## config.mk

```make
export PLATFORM = asap7
export DESIGN_NAME = band_accum
export DESIGN_NICKNAME = d
export VERILOG_FILES = /design/src/rtl/eq_pkg.sv /design/src/rtl/sat_trunc.sv /design/src/rtl/band_accum.sv
export SDC_FILE = /design/constraint.sdc
export NUM_CORES = 1
export LEC_CHECK = 0
export BUFFER_PORTS_ARGS = -buffer_cell BUFx2_ASAP7_75t_R
export CORE_MARGIN = 1
export CORE_UTILIZATION = 45
export CORNER = BC
export DETAILED_ROUTE_END_ITERATION = 6
export HOLD_SLACK_MARGIN = 15.0
export PLACE_DENSITY = 0.66
export SYNTH_ARGS = -nofsm -noshare
export SYNTH_HDL_FRONTEND = slang
export SYNTH_SLANG_ARGS = --single-unit
```

## constraint.sdc

```tcl
# times in ps, capacitances in fF
create_clock -name clk -period 1040 [get_ports clk]
set_input_delay 208 -clock clk [delete_from_list [all_inputs] [get_ports clk]]
set_output_delay 208 -clock clk [all_outputs]
set_load 0.5 [all_outputs]
```

## src/rtl/eq_pkg.sv

```systemverilog
// Shared equalizer types and constants: sample format, accumulator FSM states,
// and the saturation rails used wherever a wide result is narrowed to a sample.
package eq_pkg;

  localparam int SAMPLE_W      = 16;
  localparam int DEF_NUM_BANDS = 5;

  typedef logic signed [SAMPLE_W-1:0] sample_t;

  typedef enum logic [1:0] {
    IDLE,
    ACCUM,
    SAT
  } accum_state_t;

  localparam sample_t SAT_POS = 16'h7FFF;
  localparam sample_t SAT_NEG = 16'h8000;

endpackage

```

## src/rtl/sat_trunc.sv

```systemverilog
// Combinational saturating narrower: clamps a signed IN_W-bit value to sample_t.
// Reusable by any equalizer stage that widens internally.
module sat_trunc
  import eq_pkg::*;
#(
  parameter int IN_W = SAMPLE_W + 1
) (
  input  logic signed [IN_W-1:0] din,
  output sample_t                dout
);

  localparam int EXTRA = IN_W - SAMPLE_W;

  // The value fits only if every bit above the output sign bit repeats the input sign.
  // NOTE: dout gets its default before the override so no path leaves it unassigned (no latch).
  always_comb begin
    dout = din[SAMPLE_W-1:0];
    if (din[IN_W-1:SAMPLE_W-1] != {(EXTRA+1){din[IN_W-1]}}) begin
      dout = din[IN_W-1] ? SAT_NEG : SAT_POS;
    end
  end

endmodule

```

## src/rtl/band_accum.sv

```systemverilog
// Captures a full set of scaled band samples on a strobe, sums them one band per
// clock into a widened accumulator, and emits the saturated total with a valid pulse.
module band_accum
  import eq_pkg::sample_t, eq_pkg::accum_state_t, eq_pkg::IDLE, eq_pkg::ACCUM, eq_pkg::SAT,
         eq_pkg::DEF_NUM_BANDS;
#(
  parameter int NUM_BANDS = DEF_NUM_BANDS,
  parameter int SAMPLE_W  = eq_pkg::SAMPLE_W
) (
  input  logic                          clk,
  input  logic                          rst,
  input  logic                          smpl_vld,
  input  logic [NUM_BANDS*SAMPLE_W-1:0] band_in,
  input  logic                          ovrn_clr,
  output logic [SAMPLE_W-1:0]           eq_out,
  output logic                          out_vld,
  output logic                          busy,
  output logic                          ovrn
);

  localparam int ACC_W = SAMPLE_W + $clog2(NUM_BANDS);
  localparam int IDX_W = $clog2(NUM_BANDS);

  accum_state_t                state;
  logic        [IDX_W-1:0]     idx;
  logic signed [ACC_W-1:0]     acc;
  logic signed [ACC_W-1:0]     band_ext;
  logic signed [SAMPLE_W-1:0]  smpl_q [NUM_BANDS];
  sample_t                     acc_sat;

  // NOTE: the sample register holds data only; it is never read before a capture,
  // so it carries no reset and maps onto plain flops or RAM.
  always_ff @(posedge clk) begin
    if (state == IDLE && smpl_vld) begin
      for (int k = 0; k < NUM_BANDS; k++) begin
        smpl_q[k] <= band_in[k*SAMPLE_W +: SAMPLE_W];
      end
    end
  end

  assign band_ext = {{(ACC_W-SAMPLE_W){smpl_q[idx][SAMPLE_W-1]}}, smpl_q[idx]};

  sat_trunc #(.IN_W(ACC_W)) u_sat (
    .din  (acc),
    .dout (acc_sat)
  );

  // NOTE: all state updates are non-blocking so every register sees pre-edge values.
  always_ff @(posedge clk) begin
    if (rst) begin
      state   <= IDLE;
      acc     <= '0;
      idx     <= '0;
      eq_out  <= '0;
      out_vld <= 1'b0;
      ovrn    <= 1'b0;
    end else begin
      out_vld <= 1'b0;

      // A dropped strobe outranks a clear so an overrun is never lost.
      if (smpl_vld && state != IDLE) begin
        ovrn <= 1'b1;
      end else if (ovrn_clr) begin
        ovrn <= 1'b0;
      end

      unique case (state)
        IDLE: begin
          if (smpl_vld) begin
            acc   <= '0;
            idx   <= '0;
            state <= ACCUM;
          end
        end
        ACCUM: begin
          acc <= acc + band_ext;
          idx <= idx + 1'b1;
          if (idx == IDX_W'(NUM_BANDS-1)) begin
            state <= SAT;
          end
        end
        SAT: begin
          eq_out  <= acc_sat;
          out_vld <= 1'b1;
          state   <= IDLE;
        end
        default: state <= IDLE;
      endcase
    end
  end

  assign busy = (state != IDLE);

endmodule

```

==> results of run 1 <==
-- Yosys cell counts, drive strengths merged --
cell type  instances  area share
OA31               4      0.0088
AOI211            24       0.042
OAI22              4      0.0058
FA                 1      0.0020
AO32               4      0.0047
OR3               19       0.017
AND2              48       0.043
OAI21             15       0.018
BUF               49       0.036
AND4               5      0.0051
AO21             115        0.10
AOI22              2      0.0029
OA22               3      0.0044
MAJ                9       0.012
OR4                9      0.0092
OR2               25       0.022
DFFHQN           125        0.36
AOI21             14       0.016
NOR2              90       0.079
AO221              6      0.0088
AND3              20       0.018
INV               54       0.024
XOR2               4      0.0064
OA21              29       0.030
NAND2             29       0.026
AO22               2      0.0026
OA211             36       0.042
AOI221             3      0.0061
AO211              5       0.012
XNOR2             18       0.029
AND5               1      0.0012
NAND3              1      0.0016
-- worst max-delay path by stage --
stage | start | end | slack, ps | cells after the start
after floorplan | flip-flop | acc[12] | 696 | 14
after global placement | smpl_vld | smpl_q[2][4] | 600 | 5
after detailed placement | smpl_vld | smpl_q[3][8] | 597 | 5
after CTS | flip-flop | acc[12] | 617 | 12
after global routing | flip-flop | acc[12] | 602 | 12
final | flip-flop | acc[12] | 612 | 12
-- state kept, by name, summed over array words and instances (netlist names), named ones only --
| name | count |
|---|---|
| smpl_q | 80 |
| acc | 19 |
| eq_out | 16 |
| idx | 3 |
| state | 2 |
| out_vld | 1 |
| ovrn | 1 |
-- logic make-up (layout without fill, tap and decap cells) --
family | after synthesis | in the layout | share of synthesized area
AO/OA/AOI/OAI | 266 | 266 | 0.304
buffers and inverters | 103 | 190 | 0.0604
flip-flops | 125 | 125 | 0.365
adder cells (fa/ha/maj) | 10 | 10 | 0.0139
XOR/XNOR | 22 | 22 | 0.0356
AND/OR/NAND/NOR | 247 | 247 | 0.221
-- cell usage in the layout (no fill, tap or decap), types with 24 or more instances in the layout --
master,count
OA21x2,29
NAND2x1,28
DFFHQNx1,125
BUFx2,102
AND2x2,46
INVx1,52
OA211x2,36
NOR2x1,90
AOI211x1,24
AO21x1,115
OR2x2,25
-- layout make-up --
cell class              count  area [sq um]
fillers                  1087           103
multi-input cells         545          57.5
flip-flops and latches    125          36.5
repair buffers            104          7.61
clock buffers              21          4.39
well taps                 108          3.15
inverters                  54          2.39
clock inverters            11          1.57
-- worst max-delay path: cells and delay by family (launching register included) --
| family | cells | cell delay [ps] |
|---|---|---|
| AO/OA/AOI/OAI | 5 | 109 |
| adder cells (fa/ha/maj) | 2 | 50 |
| XOR/XNOR | 1 | 24 |
| flip-flops | 1 | 82 |
| buffers and inverters | 1 | 68 |
| AND/OR/NAND/NOR | 3 | 78 |
-- power groups by stage --
stage	Clock (mW)	Combinational [mW]	Sequential (mW)
after CTS	0.218	0.167	0.231
after global routing	0.225	0.175	0.232
after detailed placement	0	0.166	0.236
after global placement	0	0.165	0.236
final	0.217	0.167	0.231
after floorplan	0	0.151	0.231
-- metal layers --
layer / share of wire / vias up / track usage / wire length, um
M4: 0.089 / 66 / 0.0316 / 179
M3: 0.46 / 343 / 0.166 / 919
M5: 0.032 / 0 / 0.0273 / 65
M1: - / 2823 / - / -
M7: 0 / - / 0 / 0
M6: 0 / 0 / 0 / 0
M2: 0.42 / 3641 / 0.204 / 847
-- per-stage QoR --
| step | instance area, sq um | hold slack (ps) | power (mW) | cells |
|---|---|---|---|---|
| floorplan | 99.9 | 39.0 | 0.382 | 773 |
| global placement | 107 | 40.3 | 0.401 | 936 |
| detailed placement | 107 | 40.2 | 0.402 | 936 |
| CTS | 113 | 40.8 | 0.616 | 968 |
| global route | 113 | 42.1 | 0.632 | 968 |
| finish | 113 | 40.2 | 0.615 | 968 |
==> summary.txt, run 1 <==
Num CTS Buffers - 17
pin count of the biggest net entering global routing - 103
Initial Utilization - 0.461
Longest Clk Path Bufs - 2
DP HPWL - 1.54 mm
Setup CP Type - flip-flop to flip-flop
drt wl/cell - 2.08 um
vias - 6873
number of global-route vias before repair - 6607
layout cell share with drive strength beyond 1 - 0.371
GRT Total Usage - 0.0874
Clk pin slew, worst setup/hold paths - 13 ps
Worst Hold End - eq_out[9]
Yosys cell types - 38
Pre-Repair DR Iteration Count - 4
Die Ht - 16.9 um
slowest cell on the critical path - DFFHQNx1
I/O Pins - 103
Diodes inserted - 0
RSZ-0062 raised after global routing - false
Clock Latency Late Sink - 68 ps
crit end category - flip-flop
Final GP Congestion - 0.566
P_sw - 0.190 mW
#FFs+latches synth - 125
Core Box Area - 217 sq um
Setup Skew - 10.9 ps
Switching Fraction - 0.308
Final Critical Period - 428 ps
H-tree depth - 4
final antenna-violating net count - 0
Setup Viol. Count Final - 0
DRT Wirelength - 2.01 mm
Clock power frac - 0.353
post-CTS sizing - 0
Max-Cap Viols - 0
crit-path cells - INVx1 -> AND2x2 -> AO211x2 -> FAx1 -> MAJx2 -> OA21x2 -> OR4x1 -> AO21x1 -> OA21x2 -> XOR2x2 -> AO32x1 -> AND2x2
fin util - 0.522
# hold bufs at CTS - 0
Area Overhead vs Synth - 13.2%
Remaining DRCs - 0
Hold Crit Depth - 1
Pins Over Slew Limit - 0
first-pass GRT wire length - 3.21 mm
CTS tree - built
Worst R2R End - acc[12]
CP Launch Type - flip-flop
outcome - finished clean
global route total overflow - 0
Leakage - 70.0 nW
post-route setup TNS - 0 ps
Internal Power - 0.426 mW
Worst R2R Path Depth - 12
Synthesized Nets - 858
WP data required - 1092 ps
Via-to-Cell Ratio - 7.10
Avg Cell Area, Syn - 0.129 sq um
min-delay worst type - flip-flop to flip-flop
row count - 54
Final WS setup - 612 ps
Post-CTS Setup Inserts - 0
Sink Count - 125
Post-Synthesis Cells - 773
Final nets - 932
Seq/Total Area, Yosys - 0.365
Cell Area, Synth - 99.9 sq um
pre-CTS setup slack - 597 ps
FMAX - 2340 MHz
DRT iter0 DRCs - 251
relative slew slack - 0.0675
Worst-Margin Slew - 298 ps
Final Cycle Share - 0.411
crit path max fanout - 21
Seq pwr share - 0.375
CP peak stage delay - 82 ps
CP Data Arrival Time - 479 ps
Pwr per Cell Area - 5440 nW/um^2
Comb pwr share - 0.272
die width - 16.9 um
VDD IR max - 0.00158 V
Root Driver - BUFx4
reg2reg setup slack - 612 ps
Synth Warn # - 4
Hold Startpoint - eq_out[9]
Fin. Hold Viols - 0
die area - 286 sq um
I/O Buffers - 102
Note: power is estimated with default switching activity, not from simulation.
==> run 2: changes to the inputs <==
--- a/config.mk
+++ b/config.mk
@@ -11,7 +11,7 @@
 export CORNER = BC
 export DETAILED_ROUTE_END_ITERATION = 6
 export HOLD_SLACK_MARGIN = 15.0
-export PLACE_DENSITY = 0.66
+export PLACE_DENSITY = 0.69
 export SYNTH_ARGS = -nofsm -noshare
 export SYNTH_HDL_FRONTEND = slang
 export SYNTH_SLANG_ARGS = --single-unit
==> constraint.sdc (replaced) <==
# times in ps, capacitances in fF
create_clock -name clk -period 390 [get_ports clk]
set_input_delay 78 -clock clk [delete_from_list [all_inputs] [get_ports clk]]
set_output_delay 78 -clock clk [all_outputs]
set_load 0.5 [all_outputs]
==> summary.txt, run 2 (synthesis results as in run 1) <==
WP data required - 437 ps (was 1092 ps)
pin count of the biggest net entering global routing - 58 (was 103)
Hold Crit Depth - 2 (was 1)
Via-to-Cell Ratio - 6.97 (was 7.10)
global route total overflow - 0 (unchanged)
FMAX - 2880 MHz (was 2340 MHz)
most frequent cells in the layout - 125 x DFFHQNx1, 115 x AO21x1, 103 x BUFx2 (was 125 x DFFHQNx1, 115 x AO21x1, 102 x BUFx2)
commonest non-fill, non-tap cell in the layout - DFFHQNx1 (unchanged)
Setup Skew - 4.23 ps (was 10.9 ps)
Clk pin slew, worst setup/hold paths - 13 ps (about the same)
number of global-route vias before repair - 6344 (was 6607)
Fin. Hold Viols - 0 (unchanged)
Worst-Margin Slew - 117 ps (was 298 ps)
total power - 1.62 mW (was 0.615 mW)
die width - 16.9 um (unchanged)
Comb pwr share - 0.273 (was 0.272)
Non-Filler Instances - 976 (was 968)
Final GP Congestion - 0.579 (was 0.566)
min-delay worst type - primary input to flip-flop (was flip-flop to flip-flop)
first-pass GRT wire length - 3.11 mm (was 3.21 mm)
post-place instance area - 108 sq um (was 107 sq um)
DP HPWL - 1.48 mm (was 1.54 mm)
Leakage - 70.6 nW (was 70.0 nW)
GRT Total Usage - 0.0836 (was 0.0874)
Hold Startpoint - band_in[50] (was eq_out[9])
crit path max fanout - 28 (was 21)
outcome - finished clean (unchanged)
crit end category - flip-flop (unchanged)
post-route setup TNS - 0 ps (unchanged)
Setup Viol. Count Final - 0 (unchanged)
VDD IR max - 0.00353 V (was 0.00158 V)
Pins Over Slew Limit - 0 (unchanged)
Final Critical Period - 347 ps (was 428 ps)
P_sw - 0.503 mW (was 0.190 mW)
Final nets - 940 (was 932)
Pwr per Cell Area - 14200 nW/um^2 (was 5440 nW/um^2)
Switching Fraction - 0.311 (was 0.308)
Hold Slack - 28.3 ps (was 40.2 ps)
Worst Hold End - smpl_q[3][2] (was eq_out[9])
Die Ht - 16.9 um (unchanged)
drt wl/cell - 1.98 um (was 2.08 um)
CTS tree - built (unchanged)
Root Driver - BUFx4 (unchanged)
Final Cycle Share - 0.890 (was 0.411)
RSZ-0062 raised after global routing - false (unchanged)
Area Overhead vs Synth - 13.6% (was 13.2%)
CP Data Arrival Time - 394 ps (was 479 ps)
Top reg by flops - smpl_q (unchanged)
Sink Count - 125 (unchanged)
max reg flops - 80 (unchanged)
I/O Pins - 103 (unchanged)
Max-Cap Viols - 0 (unchanged)
row count - 54 (unchanged)
Clock power frac - 0.346 (was 0.353)
DRT iter0 DRCs - 146 (was 251)
Worst R2R End - acc[10] (was acc[12])
dpl cells - 944 (was 936)
die area - 286 sq um (unchanged)
Internal Power - 1.11 mW (was 0.426 mW)
Setup CP Type - flip-flop to flip-flop (unchanged)
Num CTS Buffers - 17 (unchanged)
H-tree depth - 4 (unchanged)
# hold bufs at CTS - 0 (unchanged)
relative slew slack - 0.634 (was 0.0675)
Seq pwr share - 0.381 (was 0.375)
DRT Wirelength - 1.93 mm (was 2.01 mm)
I/O Buffers - 102 (unchanged)
Longest Clk Path Bufs - 2 (unchanged)
Top Registers - smpl_q (80), acc (19), eq_out (16) (unchanged)
FILL cells - 1142 (was 1087)
CP Launch Type - flip-flop (unchanged)
Core Box Area - 217 sq um (unchanged)
final antenna-violating net count - 0 (unchanged)
Diodes inserted - 0 (unchanged)
post-CTS sizing - 0 (unchanged)
reg2reg setup slack - 43 ps (was 612 ps)
vias - 6803 (was 6873)
Pre-Repair DR Iteration Count - 4 (unchanged)
Clock Latency Late Sink - 62 ps (was 68 ps)
Worst R2R Path Depth - 13 (was 12)
Initial Utilization - 0.461 (unchanged)
Post-CTS Setup Inserts - 0 (unchanged)
fin area - 113 sq um (about the same)
layout cell share with drive strength beyond 1 - 0.377 (was 0.371)
Remaining DRCs - 0 (unchanged)
==> run 2: worst max path at each step <==
| stage | from | endpoint | slack [ps] | depth (start not counted) |
|---|---|---|---|---|
| 6_report | flip-flop | acc[10] | 43 | 13 |
| 5_1_grt | flip-flop | acc[10] | 32 | 13 |
| 2_1_floorplan | flip-flop | acc[12] | 46 | 14 |
| 3_3_place_gp | flip-flop | acc[12] | 46 | 13 |
| 3_5_place_dp | flip-flop | acc[12] | 42 | 12 |
| 4_1_cts | flip-flop | acc[10] | 45 | 12 |
==> run 2: layout make-up <==
class,instances,area [sq um],share of cell area
tap,108,3.15,0.0278
clock buffer,20,4.11,0.0362
multi-input combinational,545,57.5,0.507
inverter,54,2.39,0.0211
clock inverter,12,1.44,0.0127
sequential,125,36.5,0.321
timing repair buffer,112,8.37,0.0738
==> run 2: metrics by stage <==
step	setup WS (ps)	utilization
finish	43.0	0.524
floorplan	46.0	-
global route	31.8	0.524
CTS	44.6	0.524
global placement	46.1	0.498
detailed placement	41.5	0.498
==> run 2: layer usage <==
layer | part of all wire | up-vias | GRT usage | wire [um]
M5 | 0.023 | 0 | 0.0213 | 45
M2 | 0.45 | 3631 | 0.208 | 872
M4 | 0.080 | 49 | 0.0304 | 154
M6 | 0 | 0 | 0 | 0
M1 | - | 2837 | - | -
M7 | 0 | - | 0 | 0
M3 | 0.44 | 286 | 0.151 | 856
==> run 2: critical path: stages (launching register included) <==
cell	delay, ps
DFFHQNx1	38
BUFx3	31
NAND2x1	15
OA21x2	18
AO221x1	31
FAx1	25
MAJx2	28
OA21x2	19
OR4x1	30
AO21x1	21
AND2x2	18
XNOR2x1	18
OA211x2	25
AOI211x1	10
==> run 2: power by group through the flow <==
stage | registers [mW] | clock network [mW] | logic, mW
6_report | 0.616 | 0.559 | 0.442
5_1_grt | 0.619 | 0.581 | 0.462
4_1_cts | 0.616 | 0.564 | 0.442
3_5_place_dp | 0.629 | 0 | 0.441
3_3_place_gp | 0.630 | 0 | 0.438
2_1_floorplan | 0.617 | 0 | 0.402
==> run 3: changes to the inputs <==
==> constraint.sdc (replaced) <==
# times in ps, capacitances in fF
create_clock -name clk -period 280 [get_ports clk]
set_input_delay 56 -clock clk [delete_from_list [all_inputs] [get_ports clk]]
set_output_delay 56 -clock clk [all_outputs]
set_load 0.5 [all_outputs]
==> summary.txt, run 3 (synthesis results as in run 1) <==
Sink Count - 125 (unchanged)
DRT Wirelength - 2.10 mm (was 1.93 mm)
Worst R2R Path Depth - 13 (unchanged)
CP delay by family, top - simple AND/OR/NAND/NOR gates (was compound AO/OA/AOI/OAI gates)
CP most frequent cell - OR2x2 (was OA21x2)
RSZ-0062 raised after global routing - true (was false)
CP peak stage delay - 41 ps (was 38 ps)
Setup Viol. Count Final - 13 (was 0)
Worst Hold End - smpl_q[3][7] (was smpl_q[3][2])
first-pass GRT wire length - 3.40 mm (was 3.11 mm)
layout cell share with drive strength beyond 1 - 0.477 (was 0.377)
Fin. Hold Viols - 0 (unchanged)
commonest non-fill, non-tap cell in the layout - BUFx2 (was DFFHQNx1)
failing checks - setup timing
outcome - finished with violations (was finished clean)
Hold Crit Depth - 3 (was 2)
Setup Skew - 4.44 ps (was 4.23 ps)
Setup CP Type - flip-flop to flip-flop (unchanged)
die width - 16.9 um (unchanged)
Hold Slack - 18.2 ps (was 28.3 ps)
Area Overhead vs Synth - 27.5% (was 13.6%)
Die Ht - 16.9 um (unchanged)
H-tree depth - 4 (unchanged)
DRT iter0 DRCs - 180 (was 146)
slowest cell on the critical path - DFFHQNx1 (unchanged)
CP Launch Type - flip-flop (unchanged)
Pwr per Cell Area - 18900 nW/um^2 (was 14200 nW/um^2)
post-route setup TNS - -362 ps (was 0 ps)
WP data required - 332 ps (was 437 ps)
Worst-Margin Slew - 132 ps (was 117 ps)
number of global-route vias before repair - 7121 (was 6344)
max reg flops - 80 (unchanged)
CTS tree - built (unchanged)
Top Registers - smpl_q (80), acc (19), eq_out (16) (unchanged)
drt wl/cell - 1.85 um (was 1.98 um)
Max-Cap Viols - 0 (unchanged)
Clock Latency Late Sink - 63 ps (was 62 ps)
Initial Utilization - 0.461 (unchanged)
FMAX - 3150 MHz (was 2880 MHz)
Clk pin slew, worst setup/hold paths - 13 ps (about the same)
Core Box Area - 217 sq um (unchanged)
GRT Total Usage - 0.0912 (was 0.0836)
vias - 7512 (was 6803)
Final nets - 1099 (was 940)
crit end category - flip-flop (unchanged)
Worst R2R End - acc[17] (was acc[10])
Diodes inserted - 0 (unchanged)
VDD IR max - 0.00548 V (was 0.00353 V)
Pins Over Slew Limit - 0 (unchanged)
Leakage - 83.6 nW (was 70.6 nW)
Pre-Repair DR Iteration Count - 4 (unchanged)
min-delay worst type - primary input to flip-flop (unchanged)
Final Cycle Share - 1.13 (was 0.890)
WP buf/inv - 2 (was 1)
I/O Buffers - 102 (unchanged)
total power - 2.41 mW (was 1.62 mW)
Top reg by flops - smpl_q (unchanged)
Via-to-Cell Ratio - 6.62 (was 6.97)
reg2reg setup slack - -37 ps (was 43 ps)
relative slew slack - 0.587 (was 0.634)
Remaining DRCs - 0 (unchanged)
row count - 54 (unchanged)
Root Driver - BUFx4 (unchanged)
crit-path cells - BUFx3 -> BUFx6f -> OR2x2 -> OA211x2 -> AOI211x1 -> OR2x2 -> XNOR2x2 -> OR2x2 -> OR4x1 -> AOI21x1 -> OR3x1 -> AND4x1 -> OA31x2 (was BUFx3 -> NAND2x1 -> OA21x2 -> AO221x1 -> FAx1 -> MAJx2 -> OA21x2 -> OR4x1 -> AO21x1 -> AND2x2 -> XNOR2x1 -> OA211x2 -> AOI211x1)
Final Critical Period - 317 ps (was 347 ps)
DP HPWL - 1.60 mm (was 1.48 mm)
Longest Clk Path Bufs - 2 (unchanged)
most frequent cells in the layout - 172 x BUFx2, 125 x DFFHQNx1, 114 x AO21x1 (was 125 x DFFHQNx1, 115 x AO21x1, 103 x BUFx2)
Hold Startpoint - band_in[55] (was band_in[50])
global route total overflow - 0 (unchanged)
I/O Pins - 103 (unchanged)
final antenna-violating net count - 0 (unchanged)
crit path max fanout - 9 (was 28)
Final GP Congestion - 0.569 (was 0.579)
CP Data Arrival Time - 369 ps (was 394 ps)
pin count of the biggest net entering global routing - 78 (was 58)
Final WS setup - -37.2 ps (was 43.0 ps)
die area - 286 sq um (unchanged)
Num CTS Buffers - 17 (unchanged)
==> run 3: worst max path at each step <==
stage                   start  endpoint  cells past startpoint
finish              flip-flop   acc[17]                     13
global route        flip-flop   acc[17]                     13
CTS                 flip-flop   acc[12]                     13
detailed placement  flip-flop   acc[12]                     13
global placement    flip-flop   acc[12]                     13
floorplan           flip-flop   acc[12]                     14
==> run 3: power breakdown <==
part	leakage (nW)	internal, mW	switching [mW]
Combinational	58.7	0.425	0.331
Sequential	19.8	0.787	0.0669
Clock	5.09	0.484	0.313
Total	83.6	1.70	0.711
==> run 3: layout make-up <==
cell class,instances,area (sq um)
Inverter,54,2.41
Clock inverter,10,0.919
Clock buffer,21,4.55
Timing Repair Buffer,271,22.1
Multi-Input combinational cell,545,57.7
Sequential cell,125,36.5
Fill cell,1059,89.2
Tap cell,108,3.15
==> run 3: per-layer routing <==
layer  GRT usage  up-vias  wire length, um
M3         0.176      313              989
M1             -     3156                -
M5        0.0193        0               42
M6             0        0                0
M2         0.220     4000              901
M7             0        -                0
M4        0.0294       43              164
==> run 3: what timing repair did <==
action,4_1_cts,5_1_grt
hold buffers,69,0
setup buffers,3,1
pin swaps,10,6
hold endpoints to repair,69,0
endpoints found under the setup margin,13,13
gates resized for setup,3,4
==> run 3: metrics by stage <==
step / area (sq um) / utilization / worst slack [ps] / std cells
floorplan: 100 / - / -50.2 / 773
global placement: 116 / 0.537 / -39.5 / 1030
detailed placement: 116 / 0.537 / -42.1 / 1030
CTS: 127 / 0.587 / -36.1 / 1133
global route: 127 / 0.588 / -43.2 / 1134
finish: 127 / 0.588 / -37.2 / 1134
==> run 3: worst reg2reg max path: stages, from the launching register on <==
cell and delay, ps:
DFFHQNx1 41, BUFx3 22, BUFx6f 18, OR2x2 19, OA211x2 27, AOI211x1 13, OR2x2 19, XNOR2x2 29
OR2x2 20, OR4x1 25, AOI21x1 13, OR3x1 17, AND4x1 25, OA31x2 20
